The PDK used here is IHP SG13G2 with a modified .lib file: the timing, capacitance and power values were changed, while the .lef, .gds and wire RC files are unchanged. All results below are for the modified .lib, and differ from what the original PDK gives.

--- config.mk ---
export PLATFORM = ihp-sg13g2
export DESIGN_NAME = uart_cmd_decode
export DESIGN_NICKNAME = d
export VERILOG_FILES = /design/src/rtl/uart_cmd_decode.sv
export SDC_FILE = /design/constraint.sdc
export NUM_CORES = 1
export LEC_CHECK = 0
export ABC_AREA = 0
export BUFFER_PORTS_ARGS = -buffer_cell sg13g2_buf_2
export CORE_ASPECT_RATIO = 1.25
export CORE_UTILIZATION = 40
export CTS_CLUSTER_DIAMETER = 100
export CTS_CLUSTER_SIZE = 7
export DETAILED_ROUTE_END_ITERATION = 16
export GPL_TIMING_DRIVEN = 1
export LIB_FILES = /design/modified/sg13g2_stdcell_typ_1p20V_25C.lib
export PLACE_DENSITY = 0.6
export SLEW_MARGIN = 20
export SYNTH_ARGS = -nofsm -noshare
export SYNTH_HDL_FRONTEND = slang
export SYNTH_SLANG_ARGS = --single-unit
--- constraint.sdc ---
create_clock -name sclk -period 2.6 [get_ports sclk]
set_input_delay 0.65 -clock sclk [delete_from_list [all_inputs] [get_ports sclk]]
set_output_delay 0.65 -clock sclk [all_outputs]
set_load 0.01 [all_outputs]
--- src/rtl/uart_cmd_decode.sv ---
// Command-frame decoder between uart_rx and the SDRAM read/write path.
// Write frames stream payload into the write FIFO; complete frames raise wr_req/rd_req.
module uart_cmd_decode #(
    parameter int         BURST_LEN = 4,
    parameter logic [7:0] HDR_WR    = 8'h55,
    parameter logic [7:0] HDR_RD    = 8'hAA,
    parameter int         TIMEOUT   = 52080
) (
    input  logic       sclk,
    input  logic       s_rst,
    input  logic [7:0] rx_data,
    input  logic       po_flag,
    output logic       wfifo_wr_en,
    output logic [7:0] wfifo_data,
    output logic       wr_req,
    input  logic       wr_ack,
    output logic       rd_req,
    input  logic       rd_ack,
    output logic       frame_err,
    output logic [1:0] err_code,
    output logic       busy
);

    // state | meaning
    // IDLE  | waiting for a header byte
    // WDATA | collecting write payload, inter-byte timeout armed
    // WREQ  | write burst requested, waiting for wr_ack
    // RREQ  | read burst requested, waiting for rd_ack
    typedef enum logic [1:0] {IDLE, WDATA, WREQ, RREQ} state_t;

    localparam logic [7:0]  LAST_BYTE = 8'(BURST_LEN - 1);
    localparam logic [15:0] TO_TC     = 16'(TIMEOUT - 1);

    localparam logic [1:0] ERR_TIMEOUT = 2'd1;
    localparam logic [1:0] ERR_HEADER  = 2'd2;
    localparam logic [1:0] ERR_OVERRUN = 2'd3;

    state_t      state, state_nxt;
    logic [7:0]  byte_cnt, byte_cnt_nxt;
    logic [15:0] to_cnt, to_cnt_nxt;
    logic        wr_en_nxt;
    logic [7:0]  data_nxt;
    logic        err_nxt;
    logic [1:0]  code_nxt;

    always_comb begin
        state_nxt    = state;
        byte_cnt_nxt = byte_cnt;
        to_cnt_nxt   = to_cnt;
        wr_en_nxt    = 1'b0;
        data_nxt     = wfifo_data;
        err_nxt      = 1'b0;
        code_nxt     = err_code;

        case (state)
            IDLE: begin
                if (po_flag) begin
                    if (rx_data == HDR_WR) begin
                        state_nxt    = WDATA;
                        byte_cnt_nxt = 8'd0;
                        to_cnt_nxt   = 16'd0;
                    end else if (rx_data == HDR_RD) begin
                        state_nxt = RREQ;
                    end else begin
                        err_nxt  = 1'b1;
                        code_nxt = ERR_HEADER;
                    end
                end
            end
            WDATA: begin
                // a byte arriving on the terminal-count cycle still wins
                if (po_flag) begin
                    wr_en_nxt    = 1'b1;
                    data_nxt     = rx_data;
                    byte_cnt_nxt = byte_cnt + 8'd1;
                    to_cnt_nxt   = 16'd0;
                    if (byte_cnt == LAST_BYTE) begin
                        state_nxt = WREQ;
                    end
                end else if (to_cnt == TO_TC) begin
                    state_nxt  = IDLE;
                    to_cnt_nxt = 16'd0;
                    err_nxt    = 1'b1;
                    code_nxt   = ERR_TIMEOUT;
                end else begin
                    to_cnt_nxt = to_cnt + 16'd1;
                end
            end
            WREQ: begin
                if (wr_ack) begin
                    state_nxt = IDLE;
                end
                if (po_flag) begin
                    err_nxt  = 1'b1;
                    code_nxt = ERR_OVERRUN;
                end
            end
            RREQ: begin
                if (rd_ack) begin
                    state_nxt = IDLE;
                end
                if (po_flag) begin
                    err_nxt  = 1'b1;
                    code_nxt = ERR_OVERRUN;
                end
            end
            default: begin
                state_nxt = IDLE;
            end
        endcase
    end

    // Outputs are registered copies of the next-state decode so requests
    // and busy line up with the state they describe.
    always_ff @(posedge sclk or posedge s_rst) begin
        if (s_rst) begin
            state       <= IDLE;
            byte_cnt    <= 8'd0;
            to_cnt      <= 16'd0;
            wfifo_wr_en <= 1'b0;
            wfifo_data  <= 8'd0;
            wr_req      <= 1'b0;
            rd_req      <= 1'b0;
            frame_err   <= 1'b0;
            err_code    <= 2'd0;
            busy        <= 1'b0;
        end else begin
            state       <= state_nxt;
            byte_cnt    <= byte_cnt_nxt;
            to_cnt      <= to_cnt_nxt;
            wfifo_wr_en <= wr_en_nxt;
            wfifo_data  <= data_nxt;
            wr_req      <= (state_nxt == WREQ);
            rd_req      <= (state_nxt == RREQ);
            frame_err   <= err_nxt;
            err_code    <= code_nxt;
            busy        <= (state_nxt != IDLE);
        end
    end

endmodule

--- ihp-sg13g2_excerpts/config.mk ---
# From ihp-sg13g2/config.mk (excerpt)
# A value set with ?= is a default, which the design's own settings replace.
export DONT_USE_CELLS += \
sg13g2_lgcp_1 \
sg13g2_sighold \
sg13g2_slgcp_1 \
sg13g2_dfrbp_2
export MIN_ROUTING_LAYER    ?= Metal2
export MAX_ROUTING_LAYER    ?= Metal5
--- ihp-sg13g2_excerpts/tech.lef ---
# From ihp-sg13g2/lef/sg13g2_tech.lef (excerpt)
LAYER Metal2
  TYPE ROUTING ;
  DIRECTION VERTICAL ;
  PITCH 0.48 ;
  WIDTH 0.20 ;
END Metal2
LAYER Metal3
  TYPE ROUTING ;
  DIRECTION HORIZONTAL ;
  PITCH 0.42 ;
  WIDTH 0.20 ;
END Metal3
LAYER Metal4
  TYPE ROUTING ;
  DIRECTION VERTICAL ;
  PITCH 0.48 ;
  WIDTH 0.20 ;
END Metal4
LAYER Metal5
  TYPE ROUTING ;
  DIRECTION HORIZONTAL ;
  PITCH 0.42 ;
  WIDTH 0.20 ;
END Metal5
# From ihp-sg13g2/lef/sg13g2_stdcell.lef (excerpt)
SITE CoreSite
  CLASS CORE ;
  SIZE 0.48 BY 3.78 ;
END CoreSite
--- ihp-sg13g2_excerpts/setRC.tcl ---
# From ihp-sg13g2/setRC.tcl (excerpt)
# kohm/um and pF/um, for estimates until the routed wires are extracted.
set_layer_rc -layer Metal2 -resistance 2.53519E-03 -capacitance 1.69121E-04
set_layer_rc -layer Metal3 -resistance 1.54329E-03 -capacitance 1.82832E-04
set_layer_rc -layer Metal4 -resistance 6.31424E-04 -capacitance 1.66454E-04
set_layer_rc -layer Metal5 -resistance 6.84051E-04 -capacitance 8.57431E-05
set_wire_rc -signal -resistance 2.07259E-03 -capacitance 1.73072E-04
set_wire_rc -clock -resistance 2.48603E-03 -capacitance 1.44812E-04
--- ihp-sg13g2_excerpts/modified/cells.lib ---
/* Modified .lib (not the original IHP SG13G2 values) */
/* An excerpt, not the whole library; the values are the modified ones that the flow read. Cells:
   for some kinds of gate, the type with the most total area after synthesis (run 1). Some cells of
   the worst setup path after synthesis (run 1) are included. Some of that path's arcs have their
   delay table, with only the index points near the path's slews and loads. Of an arc's conditions,
   only those that set its delay on the path are kept. Further tables are examples, with their first
   few index points only. Everything else is left out. */
/* /design/modified/sg13g2_stdcell_typ_1p20V_25C.lib (modified) */
library (sg13g2_stdcell_typ_1p20V_25C) {
  delay_model : table_lookup;
  capacitive_load_unit (1,pf);
  leakage_power_unit : "1pW";
  time_unit : "1ns";
  voltage_unit : "1V";
  nom_voltage : 1.2;
  power_lut_template (POWER_7x7ds1) {
    variable_1 : input_transition_time;
    variable_2 : total_output_net_capacitance;
  }
  lu_table_template (TIMING_DELAY_7x7ds1) {
    variable_1 : input_net_transition;
    variable_2 : total_output_net_capacitance;
  }
  power_lut_template (passive_POWER_7x1ds1) {
    variable_1 : input_transition_time;
  }
  cell (sg13g2_a21oi_1) {
    area : 9.072;
    cell_leakage_power : 80.1339;
    pin (Y) {
      direction : "output";
      function : "!((A1*A2)+B1)";
      max_capacitance : 0.3;
      timing () {
        related_pin : "A1";
        timing_sense : negative_unate;
        timing_type : combinational;
        cell_rise (TIMING_DELAY_7x7ds1) {
          index_1 ("0.0186, 0.0966, 0.174");
          index_2 ("0.001, 0.0234, 0.039");
          values ( \
            "0.0318989, 0.121518, 0.18274", \
            "0.0494005, 0.14359, 0.205101", \
            "0.0589809, 0.162147, 0.224441" \
          );
        }
      }
      internal_power () {
        related_pin : "B1";
        rise_power (POWER_7x7ds1) {
          index_1 ("0.0186, 0.0966, 0.174");
          index_2 ("0.001, 0.0234, 0.039");
          values ( \
            "0.00174178, 0.0020893, 0.00205724", \
            "0.00169561, 0.00189601, 0.00193331", \
            "0.00181521, 0.00183655, 0.00188277" \
          );
        }
      }
    }
    pin (A1) {
      direction : "input";
      capacitance : 0.00409893;
    }
    pin (A2) {
      direction : "input";
      capacitance : 0.00414731;
    }
    pin (B1) {
      direction : "input";
      capacitance : 0.00391447;
    }
  }
  cell (sg13g2_and2_1) {
    area : 9.072;
    cell_leakage_power : 55.044;
    pin (X) {
      direction : "output";
      function : "(A*B)";
      max_capacitance : 0.3;
      timing () {
        related_pin : "A";
        timing_sense : positive_unate;
        timing_type : combinational;
        cell_rise (TIMING_DELAY_7x7ds1) {
          index_1 ("0.0186, 0.0966, 0.174");
          index_2 ("0.001, 0.0234, 0.039");
          values ( \
            "0.0629826, 0.128328, 0.169846", \
            "0.0935628, 0.159833, 0.201278", \
            "0.11363, 0.180685, 0.222346" \
          );
        }
      }
    }
    pin (A) {
      direction : "input";
      capacitance : 0.00254256;
    }
    pin (B) {
      direction : "input";
      capacitance : 0.00253612;
    }
  }
  cell (sg13g2_buf_1) {
    area : 7.2576;
    cell_leakage_power : 59.5712;
    pin (X) {
      direction : "output";
      function : "A";
      max_capacitance : 0.3;
      timing () {
        related_pin : "A";
        timing_sense : positive_unate;
        timing_type : combinational;
        cell_rise (TIMING_DELAY_7x7ds1) {
          index_1 ("0.0186, 0.0966, 0.174");
          index_2 ("0.0234, 0.039, 0.0648");
          values ( \
            "0.0945583, 0.130291, 0.189272", \
            "0.122367, 0.158157, 0.217046", \
            "0.140039, 0.175761, 0.234749" \
          );
        }
      }
    }
    pin (A) {
      direction : "input";
      capacitance : 0.00301031;
    }
  }
  cell (sg13g2_dfrbpq_1) {
    area : 48.9888;
    cell_leakage_power : 229.732;
    pin (Q) {
      direction : "output";
      function : "IQ";
      max_capacitance : 0.3;
      timing () {
        related_pin : "CLK";
        timing_sense : non_unate;
        timing_type : rising_edge;
        cell_rise (TIMING_DELAY_7x7ds1) {
          index_1 ("0.0186, 0.0966");
          index_2 ("0.001, 0.0234");
          values ( \
            "0.104729, 0.148443", \
            "0.129902, 0.174" \
          );
        }
      }
    }
    pin (CLK) {
      direction : "input";
      capacitance : 0.00310204;
      internal_power () {
        rise_power (passive_POWER_7x1ds1) {
          index_1 ("0.0186, 0.0966");
          values ( \
            "0.00839557, 0.00810198" \
          );
        }
      }
    }
    pin (D) {
      direction : "input";
      capacitance : 0.00158997;
    }
    pin (RESET_B) {
      direction : "input";
      capacitance : 0.00569706;
    }
    ff (IQ,IQN) {
      clear : "RESET_B'";
      clocked_on : "CLK";
      next_state : "D";
    }
  }
  cell (sg13g2_inv_1) {
    area : 5.4432;
    cell_leakage_power : 34.0217;
    pin (Y) {
      direction : "output";
      function : "!(A)";
      max_capacitance : 0.3;
      timing () {
        related_pin : "A";
        timing_sense : negative_unate;
        timing_type : combinational;
        cell_rise (TIMING_DELAY_7x7ds1) {
          index_1 ("0.0186, 0.0966");
          index_2 ("0.001, 0.0234, 0.039");
          values ( \
            "0.01748, 0.0721624, 0.108916", \
            "0.0338584, 0.108272, 0.146491" \
          );
        }
      }
    }
    pin (A) {
      direction : "input";
      capacitance : 0.00424383;
    }
  }
  cell (sg13g2_mux2_1) {
    area : 18.144;
    cell_leakage_power : 98.5356;
    pin (X) {
      direction : "output";
      function : "(!S*A0)+(S*A1)";
      max_capacitance : 0.3;
      timing () {
        related_pin : "S";
        timing_sense : negative_unate;
        timing_type : combinational;
        when : "(A0 * !A1)";
        cell_rise (TIMING_DELAY_7x7ds1) {
          index_1 ("0.0186, 0.0966");
          index_2 ("0.001, 0.0234");
          values ( \
            "0.0924496, 0.147843", \
            "0.11909, 0.174567" \
          );
        }
      }
    }
    pin (A0) {
      direction : "input";
      capacitance : 0.00278055;
    }
    pin (A1) {
      direction : "input";
      capacitance : 0.00288461;
    }
    pin (S) {
      direction : "input";
      capacitance : 0.00505031;
    }
  }
  cell (sg13g2_nand4_1) {
    area : 10.8864;
    cell_leakage_power : 43.0387;
    pin (Y) {
      direction : "output";
      function : "!(A*B*C*D)";
      max_capacitance : 0.3;
      timing () {
        related_pin : "D";
        timing_sense : negative_unate;
        timing_type : combinational;
        cell_fall (TIMING_DELAY_7x7ds1) {
          index_1 ("0.0186, 0.0966, 0.174");
          index_2 ("0.001, 0.0234");
          values ( \
            "0.066365, 0.208712", \
            "0.0870352, 0.231988", \
            "0.1012, 0.250749" \
          );
        }
      }
    }
    pin (A) {
      direction : "input";
      capacitance : 0.00404815;
    }
    pin (B) {
      direction : "input";
      capacitance : 0.00424458;
    }
    pin (C) {
      direction : "input";
      capacitance : 0.00427099;
    }
    pin (D) {
      direction : "input";
      capacitance : 0.00422907;
    }
  }
  cell (sg13g2_nor2_1) {
    area : 7.2576;
    cell_leakage_power : 34.8279;
    pin (Y) {
      direction : "output";
      function : "!(A+B)";
      max_capacitance : 0.3;
    }
    pin (A) {
      direction : "input";
      capacitance : 0.00334475;
    }
    pin (B) {
      direction : "input";
      capacitance : 0.00321097;
    }
  }
  cell (sg13g2_nor2b_1) {
    area : 9.072;
    pin (Y) {
      direction : "output";
      function : "!(A+!B_N)";
      max_capacitance : 0.3;
      timing () {
        related_pin : "B_N";
        timing_sense : positive_unate;
        timing_type : combinational;
        cell_rise (TIMING_DELAY_7x7ds1) {
          index_1 ("0.0186, 0.0966, 0.174");
          index_2 ("0.001, 0.0234");
          values ( \
            "0.0467289, 0.132079", \
            "0.0685289, 0.15404", \
            "0.0825429, 0.168172" \
          );
        }
      }
    }
    pin (A) {
      direction : "input";
      capacitance : 0.00321583;
    }
    pin (B_N) {
      direction : "input";
      capacitance : 0.00249252;
    }
  }
  cell (sg13g2_o21ai_1) {
    area : 9.072;
    cell_leakage_power : 60.7872;
    pin (Y) {
      direction : "output";
      function : "!((A1+A2)*B1)";
      max_capacitance : 0.3;
      timing () {
        related_pin : "A1";
        timing_sense : negative_unate;
        timing_type : combinational;
        cell_rise (TIMING_DELAY_7x7ds1) {
          index_1 ("0.0966, 0.174, 0.3294");
          index_2 ("0.001, 0.0234");
          values ( \
            "0.0619764, 0.166421", \
            "0.0740246, 0.184447", \
            "0.091117, 0.217439" \
          );
        }
      }
      internal_power () {
        related_pin : "B1";
        rise_power (POWER_7x7ds1) {
          index_1 ("0.0186, 0.0966");
          index_2 ("0.001, 0.0234");
          values ( \
            "0.001519, 0.00197964", \
            "0.00138144, 0.00176794" \
          );
        }
      }
    }
    pin (A1) {
      direction : "input";
      capacitance : 0.00340527;
    }
    pin (A2) {
      direction : "input";
      capacitance : 0.00337401;
    }
    pin (B1) {
      direction : "input";
      capacitance : 0.00324173;
    }
  }
  cell (sg13g2_or2_1) {
    area : 9.072;
    cell_leakage_power : 72.3838;
    pin (X) {
      direction : "output";
      function : "(A+B)";
      max_capacitance : 0.3;
      timing () {
        related_pin : "A";
        timing_sense : positive_unate;
        timing_type : combinational;
        cell_rise (TIMING_DELAY_7x7ds1) {
          index_1 ("0.0186, 0.0966");
          index_2 ("0.001, 0.0234, 0.039");
          values ( \
            "0.03382, 0.0734046, 0.0994644", \
            "0.0561182, 0.0960168, 0.122108" \
          );
        }
      }
    }
    pin (A) {
      direction : "input";
      capacitance : 0.00367844;
    }
    pin (B) {
      direction : "input";
      capacitance : 0.00342271;
    }
  }
}
The following results are with the modified .lib, not the original.
# The excerpt's cells in the synthesized netlist (run 1)
# synth_cells_by_type
cell_type	count	area_um2
dfrbpq_1	41	2008.5
o21ai_1	23	208.7
a21oi_1	22	199.6
mux2_1	11	199.6
nand4_1	11	119.8
nor2_1	15	108.9
nor2b_1	11	99.8
inv_1	13	70.8
and2_1	6	54.4
buf_1	6	43.5
or2_1	2	18.1
other types (16)	61	624.1
total	222	3755.8

# Cell delays on the worst setup path before layout (run 1)
# Ideal clock, no wire load.
# synth_path_start
path_kind	input to register
input_arrival_ns	0.6500
# synth_path_arcs
cell_type	arc	edges	input_slew_ns	load_pF	cell_delay_ns
nor2b_1	B_N to Y	rise to rise	0.0000	0.0070	0.0642
nand4_1	D to Y	rise to fall	0.0491	0.0180	0.1831
o21ai_1	A1 to Y	fall to rise	0.1829	0.0030	0.0852
buf_1	A to X	rise to rise	0.0540	0.0290	0.1201
nand4_1	D to Y	rise to fall	0.1038	0.0050	0.1143
mux2_1	S to X	fall to rise	0.0786	0.0016	0.1144
# synth_path_end
t_arrival_ns	1.3314
t_required_ns	2.5222
path_slack_ns	1.1908

The following results are with the modified .lib, not the original.
==> out/qor.yml, run 1 <==
die_width_um: 122
dp_hpwl_um: 4920
finClkSkew_ns: 0.00428
critPathKind: "in2reg"
worstSetupEndpointType: "register"
r2r-end: "to_cnt[15]$_DFFE_PP0P_"
worstPathArrival_ns: 1.59
ctsResizeCount: 0
grt_pass1_vias: 1707
seq_power_share_pct: 59.1
drt_iter0_drc: 128
period_share_pct: 56.5
yosys.area.top_type_share_pct: 53.5
hold_viol_final: 0
wl_per_cell_um: 24.2
grt_pass1_wl_um: 10500
grt_max_degree: 9
hold_buffers: 0
tritoncts: "built"
io_pins: 28
crit_path_max_fanout: 8
die_area_um2: 17400
crit_path_start_kind: "input pin"
ys_warn_count: 1
clockBufferDepth: 2
cts-root-buf: "buf_4"
reg2reg_depth: 5
initial_utilization_pct: 41.1
routed_wl_um: 6490
clock-sinks: 41
startpoint: "rx_data[0]"
p_sw_uw: 413
syn_area_um2: 3760
r2r_setup_slack_ns: 1.42
htree_levels: 3
drc: 0
num_antenna_cells: 0
insertion_delay_ns: 0.19
ys_seq_area_share_pct: 53.5
die_h_um: 143
max-slew-margin-rel_pct: 86.7
area_growth_pct: 12.2
cp.required_ns: 2.72
viasPerCell: 6.34
core-area_um2: 9140
syn-num-nets: 235
power.share.clock_pct: 21.6
overflow: 0
pwr-share-comb_pct: 19.4
cts_buffers: 9
ir_drop_uv: 3280
antenna_found_initial: 0
drv_slew: 0
drive_gt1_share_pct: 16.8
grtUsageTotal_pct: 5.53
max_freq_ghz: 0.681
finalSetupTns_ns: 0
rows: 28
taps: 0
status: "complete, no violations"
drv_fanout: 0
ys_seq_elements: 41
via_count: 1698
switching_share_pct: 28.6
power_density_nw_per_um2: 343
p_int_uw: 1030
synth.avg_cell_area_um2: 16.9
holdCritPathClass: "reg2reg"
leakagePower_uw: 0.220
setup_viol: 0
fin_nets: 276
worst_pin_slew_ns: 0.335
fin_area_um2: 4210
drv_cap: 0
min_period_ns: 1.47
place.gp.congestion: 0.492
clkSlewWorstSetupHoldPaths_ns: 0.04
numPortBuffers: 27
endpoint: "to_cnt[3]$_DFFE_PP0P_"
place_area_um2: 4020
r2r_start: "to_cnt[0]$_DFFE_PP0P_"
ys_top_cells_by_area: "dfrbpq_1 (53%), o21ai_1 (5.6%), a21oi_1 (5.3%), mux2_1 (5.3%), nand4_1 (3.2%)"
postSynthCellCount: 222
cts_setup_buffers: 0
synth_top_area_cell: "dfrbpq_1"
antenna_left: 0
drtPass1Iterations: 4
ys_types: 27
rsz0062_at_grt: "no"
[critical path, stage by stage]
cell     delay (ns)
buf_2          0.05
nor2b_1        0.08
nand4_1        0.22
o21ai_1        0.29
nand4_1        0.17
mux2_1         0.12
[cell usage in the layout, fill, tap and decap left out, drive strengths merged, types with 8 or more instances in the layout]
cell,Yosys,layout
inv,13,13
a21oi,23,23
buf,7,53
mux2,11,11
nor2b,11,11
nor2,15,15
nand2,14,14
o21ai,23,23
nand3,10,10
nand4,11,11
dfrbpq,41,41
nor3,8,8
[per-stage QoR]
step / hold WS (ns) / total power (µW) / std cells / util [%] / setup WS [ns]
final: 0.209 / 1440 / 268 / 46.1 / 1.13
after global routing: 0.226 / 1530 / 268 / 46.1 / 1.09
after CTS: 0.212 / 1460 / 268 / 46.1 / 1.14
after detailed placement: 0.202 / 1140 / 252 / 44.0 / 0.930
after global placement: 0.202 / 1140 / 252 / 44.0 / 1.02
after floorplan: 0.184 / 1030 / 222 / - / 1.17
[worst min-delay path by stage]
stage                                  startpoint                       to  slack (ns)  cells past startpoint
after CTS                 byte_cnt[2]$_DFFE_PP0P_  byte_cnt[2]$_DFFE_PP0P_        0.21                      2
after floorplan           byte_cnt[4]$_DFFE_PP0P_  byte_cnt[4]$_DFFE_PP0P_        0.18                      1
final                     byte_cnt[4]$_DFFE_PP0P_  byte_cnt[4]$_DFFE_PP0P_        0.21                      1
after global placement    byte_cnt[2]$_DFFE_PP0P_  byte_cnt[2]$_DFFE_PP0P_        0.20                      2
after detailed placement  byte_cnt[2]$_DFFE_PP0P_  byte_cnt[2]$_DFFE_PP0P_        0.20                      2
after global routing      byte_cnt[2]$_DFFE_PP0P_  byte_cnt[2]$_DFFE_PP0P_        0.23                      2
[cell type report]
class	instances	area (µm²)
clock buffers	16	194
fillers	548	4930
flip-flops and latches	41	2010
repair buffers	37	318
multi-input cells	161	1620
inverters	13	70.8
[metal layers]
layer	GRT usage [%]	wire length, µm	vias up
Metal5	0	0	-
Metal2	14.2	3620	769
Metal1	-	-	911
Metal4	0	99	0
Metal3	8.56	2770	18
[synth_stat cells (all sizes together)]
cell    count
a22oi       1
nor2b      11
a221oi      3
and4        2
nor2       15
or3         1
nor4        3
or4         1
dfrbpq     41
nor3        8
o21ai      23
and2        6
a21oi      23
inv        13
nand3b      2
nand2b      6
and3        2
nand2      14
nand3      10
or2         2
mux2       11
nand4      11
a21o        6
buf         7
[state kept, by name, summed over array words and instances (netlist names)]
name,count
to_cnt,16
byte_cnt,8
wfifo_data,8
err_code,2
state,2
busy,1
frame_err,1
rd_req,1
wfifo_wr_en,1
wr_req,1
[cell families (layout without fill, tap and decap cells)]
kind of cell           after synthesis  count (layout)  share of synthesized area, %
muxes                               11              11                          5.31
DFF                                 41              41                          53.5
buffers and inverters               20              66                          3.29
and+or+nand+nor                     94              94                          23.2
AOI/OAI and AO/OA                   56              56                          14.7
[power groups by stage]
stage | registers, µW | logic (µW) | clock network, µW
after CTS | 854 | 284 | 321
after global routing | 867 | 314 | 347
after detailed placement | 861 | 284 | 0
after floorplan | 859 | 167 | 0
final | 853 | 280 | 312
after global placement | 861 | 281 | 0
No activity file was read; power rests on OpenSTA's default activity.
==> run 2: changes to the inputs <==
Clock period 2.6 ns to 1.4 ns, I/O delays scaled along.
The following results are with the modified .lib, not the original.
==> out/qor.yml, run 2 (synthesized netlist as in run 1, its figures left out) <==
clkSlewWorstSetupHoldPaths_ns: 0.04
io_pins: 28
ctsResizeCount: 0
grt_max_degree: 9
cp.depth: 6
antenna_left: 0
nFillCells: 565
wl_metal4_um: 203
setup_viol: 0
cts_buffers: 9
via_count: 1726
layout_common_cells: "dfrbpq_1 (41), buf_2 (37), o21ai_1 (23)"
die_area_um2: 17400
r2r_start: "to_cnt[0]$_DFFE_PP0P_"
pwr-share-comb_pct: 19.7
routed_wl_um: 6690
insertion_delay_ns: 0.20
grt_pass1_vias: 1821
wl_metal3_um: 2850
crit_family: "simple AND/OR/NAND/NOR gates"
critPathMaxStageDelay_ns: 0.29
htree_levels: 3
p_sw_uw: 778
taps: 0
finalSetupTns_ns: 0
die_h_um: 143
num_antenna_cells: 0
regMostFlops: "to_cnt"
crit_path_max_fanout: 8
drt_iter0_drc: 95
dp_hpwl_um: 5070
drv_cap: 0
initial_utilization_pct: 41.1
final_cells: 274
slowest_stage: "nand4_1"
wl_per_cell_um: 24.4
cts-root-buf: "buf_4"
path_cells: "nand4_1 > nor2_1 > a21oi_2 > buf_1 > a21oi_1 > o21ai_1"
die_width_um: 122
leakagePower_uw: 0.215
reg2reg_depth: 6
period_share_pct: 79.6
place.gp.congestion: 0.493
endpoint: "to_cnt[9]$_DFFE_PP0P_"
hold_buffers: 0
metal2Wirelength_um: 3640
antenna_found_initial: 0
core-area_um2: 9140
cp.required_ns: 1.52
min_period_ns: 1.11
dp.cells: 258
max-slew-margin-rel_pct: 88.0
cts_setup_buffers: 0
hold_viol_final: 0
drv_fanout: 0
max_freq_ghz: 0.897
multiInputGateArea_um2: 1620
clockBufferDepth: 2
ff_latch_area_um2: 2010
overflow: 0
ir_drop_uv: 4360
power_density_nw_per_um2: 631
worstPathArrival_ns: 1.23
rsz0062_at_grt: "no"
power.share.clock_pct: 21.6
drive_gt1_share_pct: 17.9
rows: 28
status: "complete, no violations"
seq_power_share_pct: 58.7
numPortBuffers: 27
grt_pass1_wl_um: 11100
clock-sinks: 41
switching_share_pct: 28.8
startpoint: "to_cnt[0]$_DFFE_PP0P_"
p_int_uw: 1920
finClkSkew_ns: 0.00586
critPathBufInv: 1
crit_path_start_kind: "register"
drv_slew: 0
r2r-end: "to_cnt[9]$_DFFE_PP0P_"
worstSetupEndpointType: "register"
viasPerCell: 6.30
holdCritPathClass: "reg2reg"
largest_reg_flops: 16
worst_pin_slew_ns: 0.301
grtUsageTotal_pct: 5.76
reg.largest.list: "to_cnt (16), byte_cnt (8), wfifo_data (8)"
tritoncts: "built"
layout_commonest_cell: "dfrbpq_1"
area_growth_pct: 14.0
fin_nets: 282
r2r_setup_slack_ns: 0.29
drtPass1Iterations: 4
drc: 0
critPathKind: "reg2reg"
==> run 2: worst reg2reg max path, delay by kind of cell (launching register included) <==
family | cells | stage delay [ns]
buffers and inverters | 1 | 0.17
AO/OA/AOI/OAI | 3 | 0.25
flip-flops | 1 | 0.18
AND/OR/NAND/NOR | 2 | 0.45
==> run 2: final cells by class <==
cell class	instances	area share [%]
Sequential cell	41	46.9
Inverter	13	1.65
Multi-Input combinational cell	161	37.9
Clock buffer	16	4.54
Timing Repair Buffer	43	8.94
==> run 2: stage by stage <==
| stage | setup slack [ns] | util [%] | area [µm²] | hold WS, ns | total power, µW |
|---|---|---|---|---|---|
| after global placement | 0.218 | 44.7 | 4090 | 0.201 | 2140 |
| after floorplan | 0.273 | - | 3760 | 0.184 | 1910 |
| final | 0.286 | 46.8 | 4280 | 0.209 | 2700 |
| after global routing | 0.182 | 46.8 | 4280 | 0.218 | 2860 |
| after CTS | 0.296 | 46.8 | 4280 | 0.208 | 2730 |
| after detailed placement | 0.207 | 44.7 | 4090 | 0.201 | 2140 |
==> run 2: worst min-delay path by stage <==
stage	start	end	slack (ns)	cells after the start
6_report	byte_cnt[4]$_DFFE_PP0P_	byte_cnt[4]$_DFFE_PP0P_	0.21	1
5_1_grt	byte_cnt[4]$_DFFE_PP0P_	byte_cnt[4]$_DFFE_PP0P_	0.22	1
4_1_cts	byte_cnt[4]$_DFFE_PP0P_	byte_cnt[4]$_DFFE_PP0P_	0.21	1
3_5_place_dp	byte_cnt[4]$_DFFE_PP0P_	byte_cnt[4]$_DFFE_PP0P_	0.20	1
3_3_place_gp	byte_cnt[4]$_DFFE_PP0P_	byte_cnt[4]$_DFFE_PP0P_	0.20	1
2_1_floorplan	byte_cnt[4]$_DFFE_PP0P_	byte_cnt[4]$_DFFE_PP0P_	0.18	1
==> run 2: power by group through the flow <==
stage	Sequential, µW	Combinational [µW]	Clock (µW)
2_1_floorplan	1600	311	0
3_3_place_gp	1600	539	0
3_5_place_dp	1600	542	0
4_1_cts	1590	544	598
5_1_grt	1610	608	645
6_report	1580	532	584
==> run 2: layer usage <==
layer | part of all wire (%) | vias up | global-route usage (%)
Metal3 | 43 | 26 | 9.23
Metal4 | 3.0 | 0 | 0.405
Metal2 | 54 | 770 | 14.0
Metal5 | 0 | - | 0
Metal1 | - | 930 | -
==> run 3: changes to the inputs <==
Clock period 1.4 ns to 1.1 ns, I/O delays scaled along.
The following results are with the modified .lib, not the original.
==> out/qor.yml, run 3 (synthesized netlist as in run 1, its figures left out) <==
tritoncts: "built"
grt_max_degree: 9
core-area_um2: 9140
io_pins: 28
crit_path_start_kind: "register"
clock-sinks: 41
die_h_um: 143
antenna_left: 0
ff_latch_area_um2: 2010
antenna_found_initial: 0
initial_utilization_pct: 41.1
wl_per_cell_um: 23.4
worstSetupEndpointType: "register"
num_antenna_cells: 0
ir_drop_uv: 9710
max_freq_ghz: 1.04
cts-root-buf: "buf_4"
die_area_um2: 17400
drv_cap: 0
drive_gt1_share_pct: 16.5
place.gp.congestion: 0.495
wl_metal4_um: 115
regMostFlops: "to_cnt"
reg2reg_depth: 6
die_width_um: 122
overflow: 0
worstPathArrival_ns: 1.07
cts_setup_buffers: 0
layout_common_cells: "dfrbpq_1 (41), buf_2 (35), buf_1 (25)"
cp.required_ns: 1.22
worst_pin_slew_ns: 0.275
holdCritPathClass: "reg2reg"
period_share_pct: 87.2
critPathKind: "reg2reg"
fin_nets: 293
numPortBuffers: 27
reg.largest.list: "to_cnt (16), byte_cnt (8), wfifo_data (8)"
place_area_um2: 4150
finClkSkew_ns: 0.00458
nFillCells: 549
cts_buffers: 9
clockBufferDepth: 2
drc: 0
leakagePower_uw: 0.214
rows: 28
drt_iter0_drc: 106
rsz0062_at_grt: "no"
setup_viol: 0
finalSetupTns_ns: 0
grt_pass1_vias: 1834
top_layer_used: "Metal4"
crit_path_max_fanout: 5
grt_pass1_wl_um: 11000
post-route-worst-setup-slack_ns: 0.141
drv_fanout: 0
power_density_nw_per_um2: 795
dp_slack_ns: 0.0157
layout_commonest_cell: "dfrbpq_1"
drtPass1Iterations: 4
grtUsageTotal_pct: 5.74
clkSlewWorstSetupHoldPaths_ns: 0.04
min_period_ns: 0.959
viasPerCell: 6.20
hold_buffers: 0
status: "complete, no violations"
hold_viol_final: 0
metal2Wirelength_um: 3780
largest_reg_flops: 16
wl_metal3_um: 2780
ctsResizeCount: 0
dp_hpwl_um: 5230
multiInputGateArea_um2: 1620
insertion_delay_ns: 0.20
fin_area_um2: 4350
taps: 0
max-slew-margin-rel_pct: 89.0
area_growth_pct: 15.7
via_count: 1768
whs_path_depth: 1
routed_wl_um: 6680
drv_slew: 0
htree_levels: 3
==> run 3: cell count changes in the layout (fill, tap and decap cells not counted), sizes merged <==
cell / previous run / this run
buf: 59 / 70
==> run 3: per-layer routing <==
| layer | vias up | global-route usage (%) |
|---|---|---|
| Metal1 | 944 | - |
| Metal2 | 804 | 15.2 |
| Metal3 | 20 | 8.51 |
| Metal4 | 0 | 0 |
| Metal5 | - | 0 |
==> run 3: layout make-up <==
| class | count | area share (%) |
|---|---|---|
| Timing Repair Buffer | 54 | 10.4 |
| Sequential cell | 41 | 46.2 |
| Clock buffer | 16 | 4.47 |
| Multi-Input combinational cell | 161 | 37.4 |
| Inverter | 13 | 1.63 |
==> run 3: per-stage QoR <==
step	std cells	power (µW)	util (%)	hold slack (ns)
global route	285	3650	47.5	0.215
finish	285	3460	47.5	0.203
detailed placement	269	2740	45.4	0.200
global placement	269	2740	45.4	0.199
CTS	285	3490	47.5	0.206
floorplan	222	2430	-	0.184
==> run 3: worst paths after layout <==
kind                                               from                         to  slack, ns
worst max-delay path              to_cnt[6]$_DFFE_PP0P_     to_cnt[12]$_DFFE_PP0P_       0.14
worst min-delay path            byte_cnt[4]$_DFFE_PP0P_    byte_cnt[4]$_DFFE_PP0P_       0.20
worst max register to register    to_cnt[6]$_DFFE_PP0P_     to_cnt[12]$_DFFE_PP0P_       0.14
worst min register to register  byte_cnt[4]$_DFFE_PP0P_    byte_cnt[4]$_DFFE_PP0P_       0.20
max in group asynchronous                         s_rst  wfifo_data[0]$_DFFE_PP0P_       0.51
min in group asynchronous                         s_rst    byte_cnt[6]$_DFFE_PP0P_       0.35
==> run 3: critical path, cell delays in order (launching register included) <==
cell and delay, ns:
dfrbpq_1 0.17, nand4_1 0.20, nor4_2 0.16, buf_1 0.14, nand2_1 0.08, or3_1 0.08, a21oi_1 0.05
==> run 3: where the power goes <==
group	internal, µW	switching, µW
Sequential	1840	150
Combinational	277	454
Clock	342	390
